$ cat src/rtl/board_test_button_pkg.sv
// Shared types and default timing constants for the board-test button conditioner.
package board_test_button_pkg;

   typedef enum logic [1:0] {
      IDLE         = 2'd0,
      PRESS_WAIT   = 2'd1,
      PRESSED      = 2'd2,
      RELEASE_WAIT = 2'd3
   } btn_state_t;

   localparam int unsigned DEF_DEBOUNCE_CYCLES = 65536;
   localparam int unsigned DEF_LONG_CYCLES     = 2621440;

endpackage

$ cat src/rtl/board_test_debounce_channel.sv
// One button channel: 2-flop synchroniser, debounce FSM, hold counter and registered pulses.
module board_test_debounce_channel
   import board_test_button_pkg::*;
#(
   parameter int unsigned DEBOUNCE_CYCLES = DEF_DEBOUNCE_CYCLES,
   parameter int unsigned LONG_CYCLES     = DEF_LONG_CYCLES
) (
   input  logic int_clock,
   input  logic rst,
   input  logic btn_n_i,
   output logic level_o,
   output logic press_o,
   output logic release_o,
   output logic long_o
);

   localparam int DW = $clog2(DEBOUNCE_CYCLES + 1);
   localparam int HW = $clog2(LONG_CYCLES + 1);
   localparam logic [DW-1:0] DEB_ONE   = DW'(1);
   localparam logic [DW-1:0] DEB_LAST  = DW'(DEBOUNCE_CYCLES - 1);
   localparam logic [HW-1:0] HOLD_MAX  = HW'(LONG_CYCLES);
   localparam logic [HW-1:0] HOLD_LAST = HW'(LONG_CYCLES - 1);

   btn_state_t    state_q, state_d;
   logic          sync1_q, sync_q;
   logic [DW-1:0] deb_q, deb_d;
   logic [HW-1:0] hold_q, hold_d;
   logic          level_q, level_d;
   logic          press_q, press_d;
   logic          rel_q, rel_d;
   logic          long_q, long_d;
   logic          hold_run;

   always_ff @(posedge int_clock or negedge rst) begin
      if (!rst) begin
         sync1_q <= 1'b1;
         sync_q  <= 1'b1;
         state_q <= IDLE;
         deb_q   <= '0;
         hold_q  <= '0;
         level_q <= 1'b0;
         press_q <= 1'b0;
         rel_q   <= 1'b0;
         long_q  <= 1'b0;
      end else begin
         sync1_q <= btn_n_i;
         sync_q  <= sync1_q;
         state_q <= state_d;
         deb_q   <= deb_d;
         hold_q  <= hold_d;
         level_q <= level_d;
         press_q <= press_d;
         rel_q   <= rel_d;
         long_q  <= long_d;
      end
   end

   always_comb begin
      state_d  = state_q;
      deb_d    = deb_q;
      hold_d   = hold_q;
      level_d  = level_q;
      press_d  = 1'b0;
      rel_d    = 1'b0;
      hold_run = (state_q == PRESSED || state_q == RELEASE_WAIT) && (hold_q != HOLD_MAX);
      if (hold_run) hold_d = hold_q + HW'(1);

      unique case (state_q)
         IDLE: begin
            if (!sync_q) begin
               if (DEBOUNCE_CYCLES == 1) begin
                  state_d = PRESSED;
                  level_d = 1'b1;
                  press_d = 1'b1;
                  deb_d   = '0;
                  hold_d  = '0;
               end else begin
                  state_d = PRESS_WAIT;
                  deb_d   = DEB_ONE;
               end
            end
         end
         PRESS_WAIT: begin
            if (sync_q) begin
               state_d = IDLE;
               deb_d   = '0;
            end else if (deb_q == DEB_LAST) begin
               state_d = PRESSED;
               level_d = 1'b1;
               press_d = 1'b1;
               deb_d   = '0;
               hold_d  = '0;
            end else begin
               deb_d = deb_q + DEB_ONE;
            end
         end
         PRESSED: begin
            if (sync_q) begin
               if (DEBOUNCE_CYCLES == 1) begin
                  state_d = IDLE;
                  level_d = 1'b0;
                  rel_d   = 1'b1;
                  deb_d   = '0;
               end else begin
                  state_d = RELEASE_WAIT;
                  deb_d   = DEB_ONE;
               end
            end
         end
         RELEASE_WAIT: begin
            if (!sync_q) begin
               state_d = PRESSED;
               deb_d   = '0;
            end else if (deb_q == DEB_LAST) begin
               state_d = IDLE;
               level_d = 1'b0;
               rel_d   = 1'b1;
               deb_d   = '0;
            end else begin
               deb_d = deb_q + DEB_ONE;
            end
         end
         default: state_d = IDLE;
      endcase

      // A release committing on the same edge suppresses the long pulse.
      long_d = hold_run && (hold_q == HOLD_LAST) && !rel_d;
   end

   assign level_o   = level_q;
   assign press_o   = press_q;
   assign release_o = rel_q;
   assign long_o    = long_q;

endmodule

$ cat src/rtl/board_test_button_conditioner.sv
// Conditions the S1/S2 push buttons into debounced levels and one-cycle event pulses.
module board_test_button_conditioner
   import board_test_button_pkg::*;
#(
   parameter int unsigned DEBOUNCE_CYCLES = DEF_DEBOUNCE_CYCLES,
   parameter int unsigned LONG_CYCLES     = DEF_LONG_CYCLES
) (
   input  logic int_clock,
   input  logic rst,
   input  logic s1_n,
   input  logic s2_n,
   output logic s1_level,
   output logic s2_level,
   output logic s1_press,
   output logic s2_press,
   output logic s1_release,
   output logic s2_release,
   output logic s1_long,
   output logic s2_long,
   output logic both_held
);

   board_test_debounce_channel #(
      .DEBOUNCE_CYCLES(DEBOUNCE_CYCLES),
      .LONG_CYCLES    (LONG_CYCLES)
   ) u_s1 (
      .int_clock(int_clock),
      .rst      (rst),
      .btn_n_i  (s1_n),
      .level_o  (s1_level),
      .press_o  (s1_press),
      .release_o(s1_release),
      .long_o   (s1_long)
   );

   board_test_debounce_channel #(
      .DEBOUNCE_CYCLES(DEBOUNCE_CYCLES),
      .LONG_CYCLES    (LONG_CYCLES)
   ) u_s2 (
      .int_clock(int_clock),
      .rst      (rst),
      .btn_n_i  (s2_n),
      .level_o  (s2_level),
      .press_o  (s2_press),
      .release_o(s2_release),
      .long_o   (s2_long)
   );

   assign both_held = s1_level & s2_level;

endmodule

$ cat config.mk
export PLATFORM = asap7
export DESIGN_NAME = board_test_button_conditioner
export DESIGN_NICKNAME = d
export VERILOG_FILES = /design/src/rtl/board_test_button_pkg.sv /design/src/rtl/board_test_debounce_channel.sv /design/src/rtl/board_test_button_conditioner.sv
export SDC_FILE = /design/constraint.sdc
export NUM_CORES = 1
export LEC_CHECK = 0
export BUFFER_PORTS_ARGS = -buffer_cell BUFx2_ASAP7_75t_R
export CORE_UTILIZATION = 35
export CORNER = BC
export DETAILED_ROUTE_END_ITERATION = 10
export PLACE_DENSITY = 0.63
export REMOVE_ABC_BUFFERS = 1
export SETUP_SLACK_MARGIN = 30.0
export SLEW_MARGIN = 20
export SYNTH_ARGS = -nofsm -noshare
export SYNTH_HDL_FRONTEND = slang
export SYNTH_HIERARCHICAL = 1
export SYNTH_MINIMUM_KEEP_SIZE = 0
export SYNTH_SLANG_ARGS = --single-unit
$ cat constraint.sdc
# times in ps, capacitances in fF
create_clock -name int_clock -period 300 [get_ports int_clock]
set_input_delay 0 -clock int_clock [delete_from_list [all_inputs] [get_ports int_clock]]
set_output_delay 0 -clock int_clock [all_outputs]
set_load 1 [all_outputs]
==> Word level (Yosys, flattened, before mapping) <==
Index checks and enable logic that the tools add are counted.
{ "word_totals": {"reg_bits": 94, "wordCells": 125, "in_bits": 4} }
{ "op_classes": {"n_eq_ne": 28, "reduce_logical": 20, "n_mux": 54, "bitwise_logic": 1, "n_addsub": 4} }
{ "op_table": {"columns": ["cell", "n"], "rows": [
  ["$mux 22", 8],
  ["$mux 17", 10],
  ["$pmux 17 s4", 2],
  ["$add 22x1->22 const B", 2],
  ["$eq 22x22->1 const B", 2],
  ["$ne 22x22->1 const B", 2],
  ["$add 17x1->17 const B", 2],
  ["$eq 17x16->1 const B", 2],
  ["$mux 2", 12],
  ["$mux 1", 18],
  ["$pmux 2 s4", 2],
  ["$ne 2x1->1 const B", 6],
  ["$ne 2x2->1 const B", 6],
  ["$reduce_and 5->1", 2],
  ["$eq 2x2->1 const B", 4],
  ["$reduce_and 4->1", 2],
  ["$logic_and 1x1->1", 6],
  ["$ne 3x1->1 const B", 2],
  ["$ne 3x3->1 const B", 2],
  ["$eq 2x1->1 const B", 2],
  ["$logic_not 2->1", 2],
  ["$pmux 1 s2", 2],
  ["$reduce_and 2->1", 2],
  ["$reduce_bool 2->1", 2],
  ["other kinds (3)", 5]
]} }

==> Longest topological paths before layout <==
Gate-level depths: netlist (run 1).
{ "depth": {"word_depth": 7, "depth_mapped": 7, "mapped_depth_nobuf": 5} }

==> By module <==
Netlist (run 1), hierarchy kept.
{ "by_module_without_submodules": {"columns": ["mod", "cells_each", "seq_area_each_um2", "area_per_inst_um2", "n_inst"], "rows": [
  ["board_test_debounce_channel at u_s2", 274, 17.817, 40.182, 1],
  ["board_test_debounce_channel at u_s1", 241, 17.817, 35.852, 1],
  ["board_test_button_conditioner", 1, 0.000, 0.146, 1]
]} }

==> Worst setup path after synthesis (run 1) <==
No wires, ideal clock.
{ "synth_timing": {"path_kind": "register -> register", "startpoint": "reg u_s1.deb_q[0]", "endpoint": "reg u_s1.press_q (netlist: u_s1/press_o)", "path_slack_ps": 74.9, "n_path_buf": 2, "required_ps": 285.3, "setup_time_ps": 14.7, "period_less_slack_ps": 225.1, "path_stages_with_launch": 7, "arrival_ps": 210.4, "cell_sequence": "DFFASRHQNx1 > OR5x1 > BUFx3 > OR4x2 > OR5x2 > BUFx6f > INVx1"} }
{ "synth_via": {"elab_chain_len": 4} }
{ "synth_rtl": {"columns": ["item", "line", "rtl"], "rows": [
  ["start: declaration", "board_test_debounce_channel.sv:26", "logic [DW-1:0] deb_q, deb_d;"],
  ["start signal: assignment", "board_test_debounce_channel.sv:39", "deb_q <= '0;"],
  ["start signal: assignment", "board_test_debounce_channel.sv:49", "deb_q <= deb_d;"],
  ["$eq 17x16->1", "board_test_debounce_channel.sv:87", "end else if (deb_q == DEB_LAST) begin"],
  ["$mux 1", "board_test_debounce_channel.sv:87", null],
  ["$mux 1", "board_test_debounce_channel.sv:84", "if (sync_q) begin"],
  ["$mux 1", "board_test_debounce_channel.sv:68", "unique case (state_q)"],
  ["net u_s1.press_d", "board_test_debounce_channel.sv:29", "logic press_q, press_d;"],
  ["end signal: assignment", "board_test_debounce_channel.sv:52", "press_q <= press_d;"],
  ["end: declaration", "board_test_debounce_channel.sv:29", null]
]} }
The timed path passes the listed nets, and every way through them passes these cells.
A chain may end at the register's enable or synchronous reset.

==> Worst setup path after layout (run 1) <==
Same ends and word-level chain as after synthesis.

==> impl_metrics.toml, run 1 <==
[hold_path]
min_path_type = "in2async"

[worst_setup_path]
crit_fanout = 18
critPathCapture = "u_s1/press_o"
cp.arrival_ps = 295
r2r_cells = 5
worstReg2RegStart = "u_s1/deb_q[0]"
critPathLaunch = "u_s1/deb_q[0]"
r2r_end = "u_s1/press_o"
end_kind = "flop"
start_kind = "flop"
path_class = "reg2reg"
cp.required_ps = 337
worst-r2r-setup-slack_ps = 41

[finish]
final_cell_area_um2 = 86.17
drive_above_1_share_pct = 25.35
n_fill_cell = 1013
multi_input_area_um2 = 35.82
insertedDiodeCount = 0
area_growth_pct = 13.11
finalNetCount = 638
seq_area_um2 = 35.63
mostFrequentLayoutCells = "DFFASRHQNx1 (94), TIEHIx1 (94), INVx1 (63)"

[clocking]
cts-resized-gates = 0
cts_tree = "done"
htreeDepth = 3
clk_latency_ps = 49
cts-root-buf = "BUFx4"
clkSinkCount = 94
holdBufCountCts = 14
cts_buffers = 9
cts_setup_buffers = 0
clk_path_buf_depth = 2
clkTransAtPathRegs_ps = 21

[timing]
worstMarginPinSlew_ps = 109.4
fin_crit_sh_pct = 86.20
finalMaxSlewViolations = 0
relSlewSlack_pct = 65.82
finalHoldViolCount = 0
timing.setup.tns_ps = 0
setup_viol = 0
fin_skew_ps = 3.418
period_minus_slack_ps = 258.6
rsz0062_at_grt = "no"
max_freq_mhz = 3867

[floorplanning]
die_h_um = 16.75
dieArea_um2 = 280.7
initial_core_util_pct = 35.57
pin_count = 13
rows = 54
core-area_um2 = 214.2
die_w_um = 16.75

[detailed_routing]
first_pass_iters = 3
drt_wl_total_um = 1312
via_count = 5134
wl_m3_um = 667
drc = 0
routedWlPerCell_um = 1.756
drt_iter0_markers = 105
wl_m2_um = 545
wl_m4_um = 75
viasPerCell = 6.873
ant_nets = 0

[power_and_ir_drop]
total_power_mw = 0.6481
switching_share_pct = 32.48
vdd_drop_max_uv = 3395
seq_power_share_pct = 42.7
power.internal_mw = 0.4375
power_switching_mw = 0.2105
clkPwrFrac_pct = 48.7
combinationalPowerShare_pct = 8.6
p_leak_nw = 39.75
p_per_area_nw_per_um2 = 7521

[yosys]
synth_xor_area_share_pct = 2.947
syn-instance-count = 516
synth_cell_types = 42
yosys.area.top_type_share_pct = 46.78
synth_top_cell_by_area = "DFFASRHQNx1"
yosysSeqAreaShare_pct = 46.78
synth_comb_area_leader = "simple AND/OR/NAND/NOR gates"
syn_area_um2 = 76.18
synth.avg_cell_area_um2 = 0.1476
synth_area_leaders = "DFFASRHQNx1 (47%), OR3x1 (4.9%), INVx1 (3.6%), NAND2x1 (3.4%), OAI21x1 (3.1%)"
synth.ff_latch_count = 94
synthSimpleGateAreaFrac_pct = 29.22
yosys_warnings = 34
synth_fa_ha_area_share_pct = 0
synth_compound_area_share_pct = 14.85

[grt]
grt.overflow.total = 0
track_usage_pct = 5.868
grt_pass1_wl_um = 2205
grt_max_degree = 30
first_global_vias = 4733

[flow_run]
cap_violations = 0

[status]
status = "completed"

[placement]
gp_congestion = 0.5354
dpl.hpwl_um = 945.9
dpl_cell_area_um2 = 83.19
io_buffers = 12
==> area by class of cell <==
class                      instances  share of cell area, %
multi-input combinational        336                  41.57
sequential                        94                  41.35
inverter                          64                  3.266
tap                              108                  3.655
timing repair buffer              35                  3.113
tie                               94                  4.772
clock inverter                     3                 0.3046
clock buffer                      13                  1.963
==> power groups by stage <==
stage	Sequential (mW)	Clock, mW	Combinational (mW)
CTS	0.277	0.320	0.0556
global placement	0.286	0	0.0510
detailed placement	0.286	0	0.0516
finish	0.277	0.315	0.0558
global route	0.277	0.332	0.0599
floorplan	0.285	0	0.0372
==> metrics by stage <==
step / setup slack [ps] / instances / hold slack, ps / util [%]
2_1_floorplan: 27.28 / 588 / -25.79 / -
5_1_grt: 33.51 / 747 / 5.382 / 40.24
4_1_cts: 41.37 / 747 / 4.767 / 40.24
3_3_place_gp: 47.60 / 717 / 1.080 / 38.85
6_report: 41.41 / 747 / 5.171 / 40.24
3_5_place_dp: 44.93 / 717 / 1.179 / 38.85
==> sequential cells by signal (all words and copies together) (netlist names), 2 cells and up <==
signal / cells
u_s2/state_q: 2
u_s1/hold_q: 22
u_s2/hold_q: 22
u_s1/state_q: 2
u_s1/deb_q: 17
u_s2/deb_q: 17
==> cells by family (layout without fill, tap and decap cells) <==
group	after synthesis	after routing
DFF	94	94
buffers and inverters	84	115
and+or+nand+nor	227	227
xor gates and xnor gates	14	14
other	2	94
AOI/OAI and AO/OA	95	95
==> worst min-delay path by stage <==
stage | start | endpoint | slack (ps) | depth (start not counted)
global placement | s2_n | u_s2/sync1_q | 1 | 1
floorplan | rst | u_s1/sync1_q | -26 | 0
CTS | s2_n | u_s2/sync1_q | 5 | 6
global route | s2_n | u_s2/sync1_q | 5 | 6
finish | rst | u_s2/deb_q[0] | 5 | 5
detailed placement | s1_n | u_s1/sync1_q | 1 | 1
==> critical path, cell delays in order, from the launching register on <==
cell	delay (ps)
DFFASRHQNx1	55
OR5x1	53
OR4x2	45
OR5x2	49
BUFx3	29
INVx1	10
==> Yosys cell counts, drive strengths merged <==
master and n:
AOI21 3, OA31 4, NOR3 6, DFFASRHQN 94
BUF 20, NAND2 30, AND4 12, AND5 8
OR2 17, AOI22 2, AO22 1, NOR2 14
OAI22 1, AND2 18, AOI211 2, AO221 4
TIEHI 2, XNOR2 6, OA221 1, AOI221 1
OR3 45, OR4 20, OR5 14, AO31 2
AO32 3, AND3 43, INV 64, XOR2 8
OA21 17, OA211 10, AO21 24, OAI21 20
==> routing by layer <==
metal / share of wire, % / vias to the layer above / GRT usage, %
M6: 0 / 0 / 0
M5: 1.8 / 2 / 1.570
M3: 51 / 200 / 11.88
M7: 0 / - / 0
M1: - / 1966 / -
M4: 5.7 / 21 / 1.154
M2: 42 / 2945 / 14.05
Power figures use the tool's default switching activity.
==> run 2: changes to the inputs <==
--- a/config.mk
+++ b/config.mk
@@ -9,6 +9,7 @@
 export CORE_UTILIZATION = 35
 export CORNER = BC
 export DETAILED_ROUTE_END_ITERATION = 10
+export HOLD_SLACK_MARGIN = 15.0
 export PLACE_DENSITY = 0.63
 export REMOVE_ABC_BUFFERS = 1
 export SETUP_SLACK_MARGIN = 30.0
==> run 2 against run 1 <==
  * First-iteration DRC count rose by 16%
  * Critical path depth stayed put
  * Register-to-register slack barely moved
  * Via count increased by 0.84%
  * Global-route usage barely moved
==> impl_metrics.toml, run 2 (same netlist as run 1, synthesis figures left out) <==
[status]
status = "completed"

[finish]
final_cell_area_um2 = 86.53
mostFrequentLayoutCells = "DFFASRHQNx1 (94), TIEHIx1 (94), INVx1 (63)"
multi_input_area_um2 = 35.82
seq_area_um2 = 35.63
area_growth_pct = 13.59
n_fill_cell = 1014
finalNetCount = 643
insertedDiodeCount = 0
drive_above_1_share_pct = 25.93
final_util_pct = 40.41
top_regs = "u_s1/hold_q x22, u_s2/hold_q x22"

[floorplanning]
dieArea_um2 = 280.7
core-area_um2 = 214.2
die_w_um = 16.75
die_h_um = 16.75
initial_core_util_pct = 35.57
rows = 54
pin_count = 13

[timing]
finalHoldViolCount = 0
worstMarginPinSlew_ps = 83.21
period_minus_slack_ps = 259.2
relSlewSlack_pct = 74.00
finalMaxSlewViolations = 0
max_freq_mhz = 3858
fin_crit_sh_pct = 86.41
holdWs_ps = 18.11
setup_viol = 0
timing.setup.tns_ps = 0
setup_slack_ps = 40.77
rsz0062_at_grt = "no"
fin_skew_ps = 3.732

[power_and_ir_drop]
power_switching_mw = 0.2109
seq_power_share_pct = 42.6
power.internal_mw = 0.4386
p_per_area_nw_per_um2 = 7507
p_leak_nw = 39.97
switching_share_pct = 32.47
combinationalPowerShare_pct = 8.8
vdd_drop_max_uv = 3395
clkPwrFrac_pct = 48.5

[worst_setup_path]
cp.arrival_ps = 296
crit_chain = "OR5x1, OR4x2, OR5x2, BUFx3, INVx1"
slowest_stage = "DFFASRHQNx1"
end_kind = "flop"
start_kind = "flop"
critPathLaunch = "u_s1/deb_q[0]"
cp.required_ps = 337
crit_fanout = 18
worstReg2RegStart = "u_s1/deb_q[0]"
path_class = "reg2reg"
max_stage_delay_ps = 56

[placement]
gp_congestion = 0.5354
io_buffers = 12
pre_cts_ws_ps = 44.93
dpl_cell_area_um2 = 83.19
dpl.hpwl_um = 945.9

[clocking]
clk_path_buf_depth = 2
clk_latency_ps = 50
cts-resized-gates = 0
clkTransAtPathRegs_ps = 21
cts_buffers = 9
cts-root-buf = "BUFx4"
clkSinkCount = 94
htreeDepth = 3
cts_tree = "done"

[detailed_routing]
drt_iter0_markers = 122
via_count = 5177
drt_wl_total_um = 1321
first_pass_iters = 4
viasPerCell = 6.884
drc = 0
ant_nets = 0
routedWlPerCell_um = 1.757

[grt]
grt_max_degree = 26
track_usage_pct = 5.912
first_global_vias = 4738
grt_pass1_wl_um = 2219
grt.overflow.total = 0

[hold_path]
hp-start = "s2_n"
min_path_type = "in2reg"

[flow_run]
cap_violations = 0
run 2: cell types whose count changed in the layout (fill, tap and decap cells not counted), sizes merged:
cell  change
BUF       +5
run 2: path summary, 6_finish.rpt:
kind | cells past startpoint | slack [ps] | to
setup / recovery | 5 | 41 | u_s1/press_o
hold / removal | 7 | 18 | u_s2/sync1_q
setup reg to reg | 5 | 41 | u_s1/press_o
hold reg to reg | 1 | 31 | u_s2/sync_q
max in group asynchronous | 7 | 230 | u_s2/level_o
min in group asynchronous | 6 | 20 | u_s2/deb_q[3]
run 2: through the flow:
stage	total power, mW	cells
after floorplan	0.3222	588
after global placement	0.3367	717
after detailed placement	0.3374	717
after CTS	0.6545	752
after global routing	0.6712	752
final	0.6496	752
run 2: worst max-delay path: cells and delay by family, from the launching register on:
| kind | cells | cell delay (ps) |
|---|---|---|
| and+or+nand+nor | 3 | 147 |
| DFF | 1 | 56 |
| buffers and inverters | 2 | 39 |
run 2: per-layer routing:
metal	track usage (%)	wire length, µm	vias up
M2	14.18	543	2966
M5	1.570	23	2
M4	1.154	80	21
M3	11.97	674	212
M7	0	0	-
M1	-	-	1976
M6	0	0	0
run 2: cell type report:
class,instances,area share (%)
multi-input cells,336,41.40
flip-flops and latches,94,41.18
tie cells,94,4.751
well taps,108,3.639
repair buffers,40,3.521
inverters,64,3.252
clock buffers,13,1.955
clock inverters,3,0.3033
run 2: repair_timing:
item,CTS,global route
setup buffers,0,0
hold buffers,19,0
setup endpoints to repair,0,0
endpoints found under the hold margin,53,0
run 2: power by group through the flow:
stage	Sequential (mW)	Clock [mW]	Combinational, mW
final	0.277	0.315	0.0574
after floorplan	0.285	0	0.0372
after detailed placement	0.286	0	0.0516
after global placement	0.286	0	0.0510
after CTS	0.277	0.320	0.0572
after global routing	0.277	0.332	0.0615
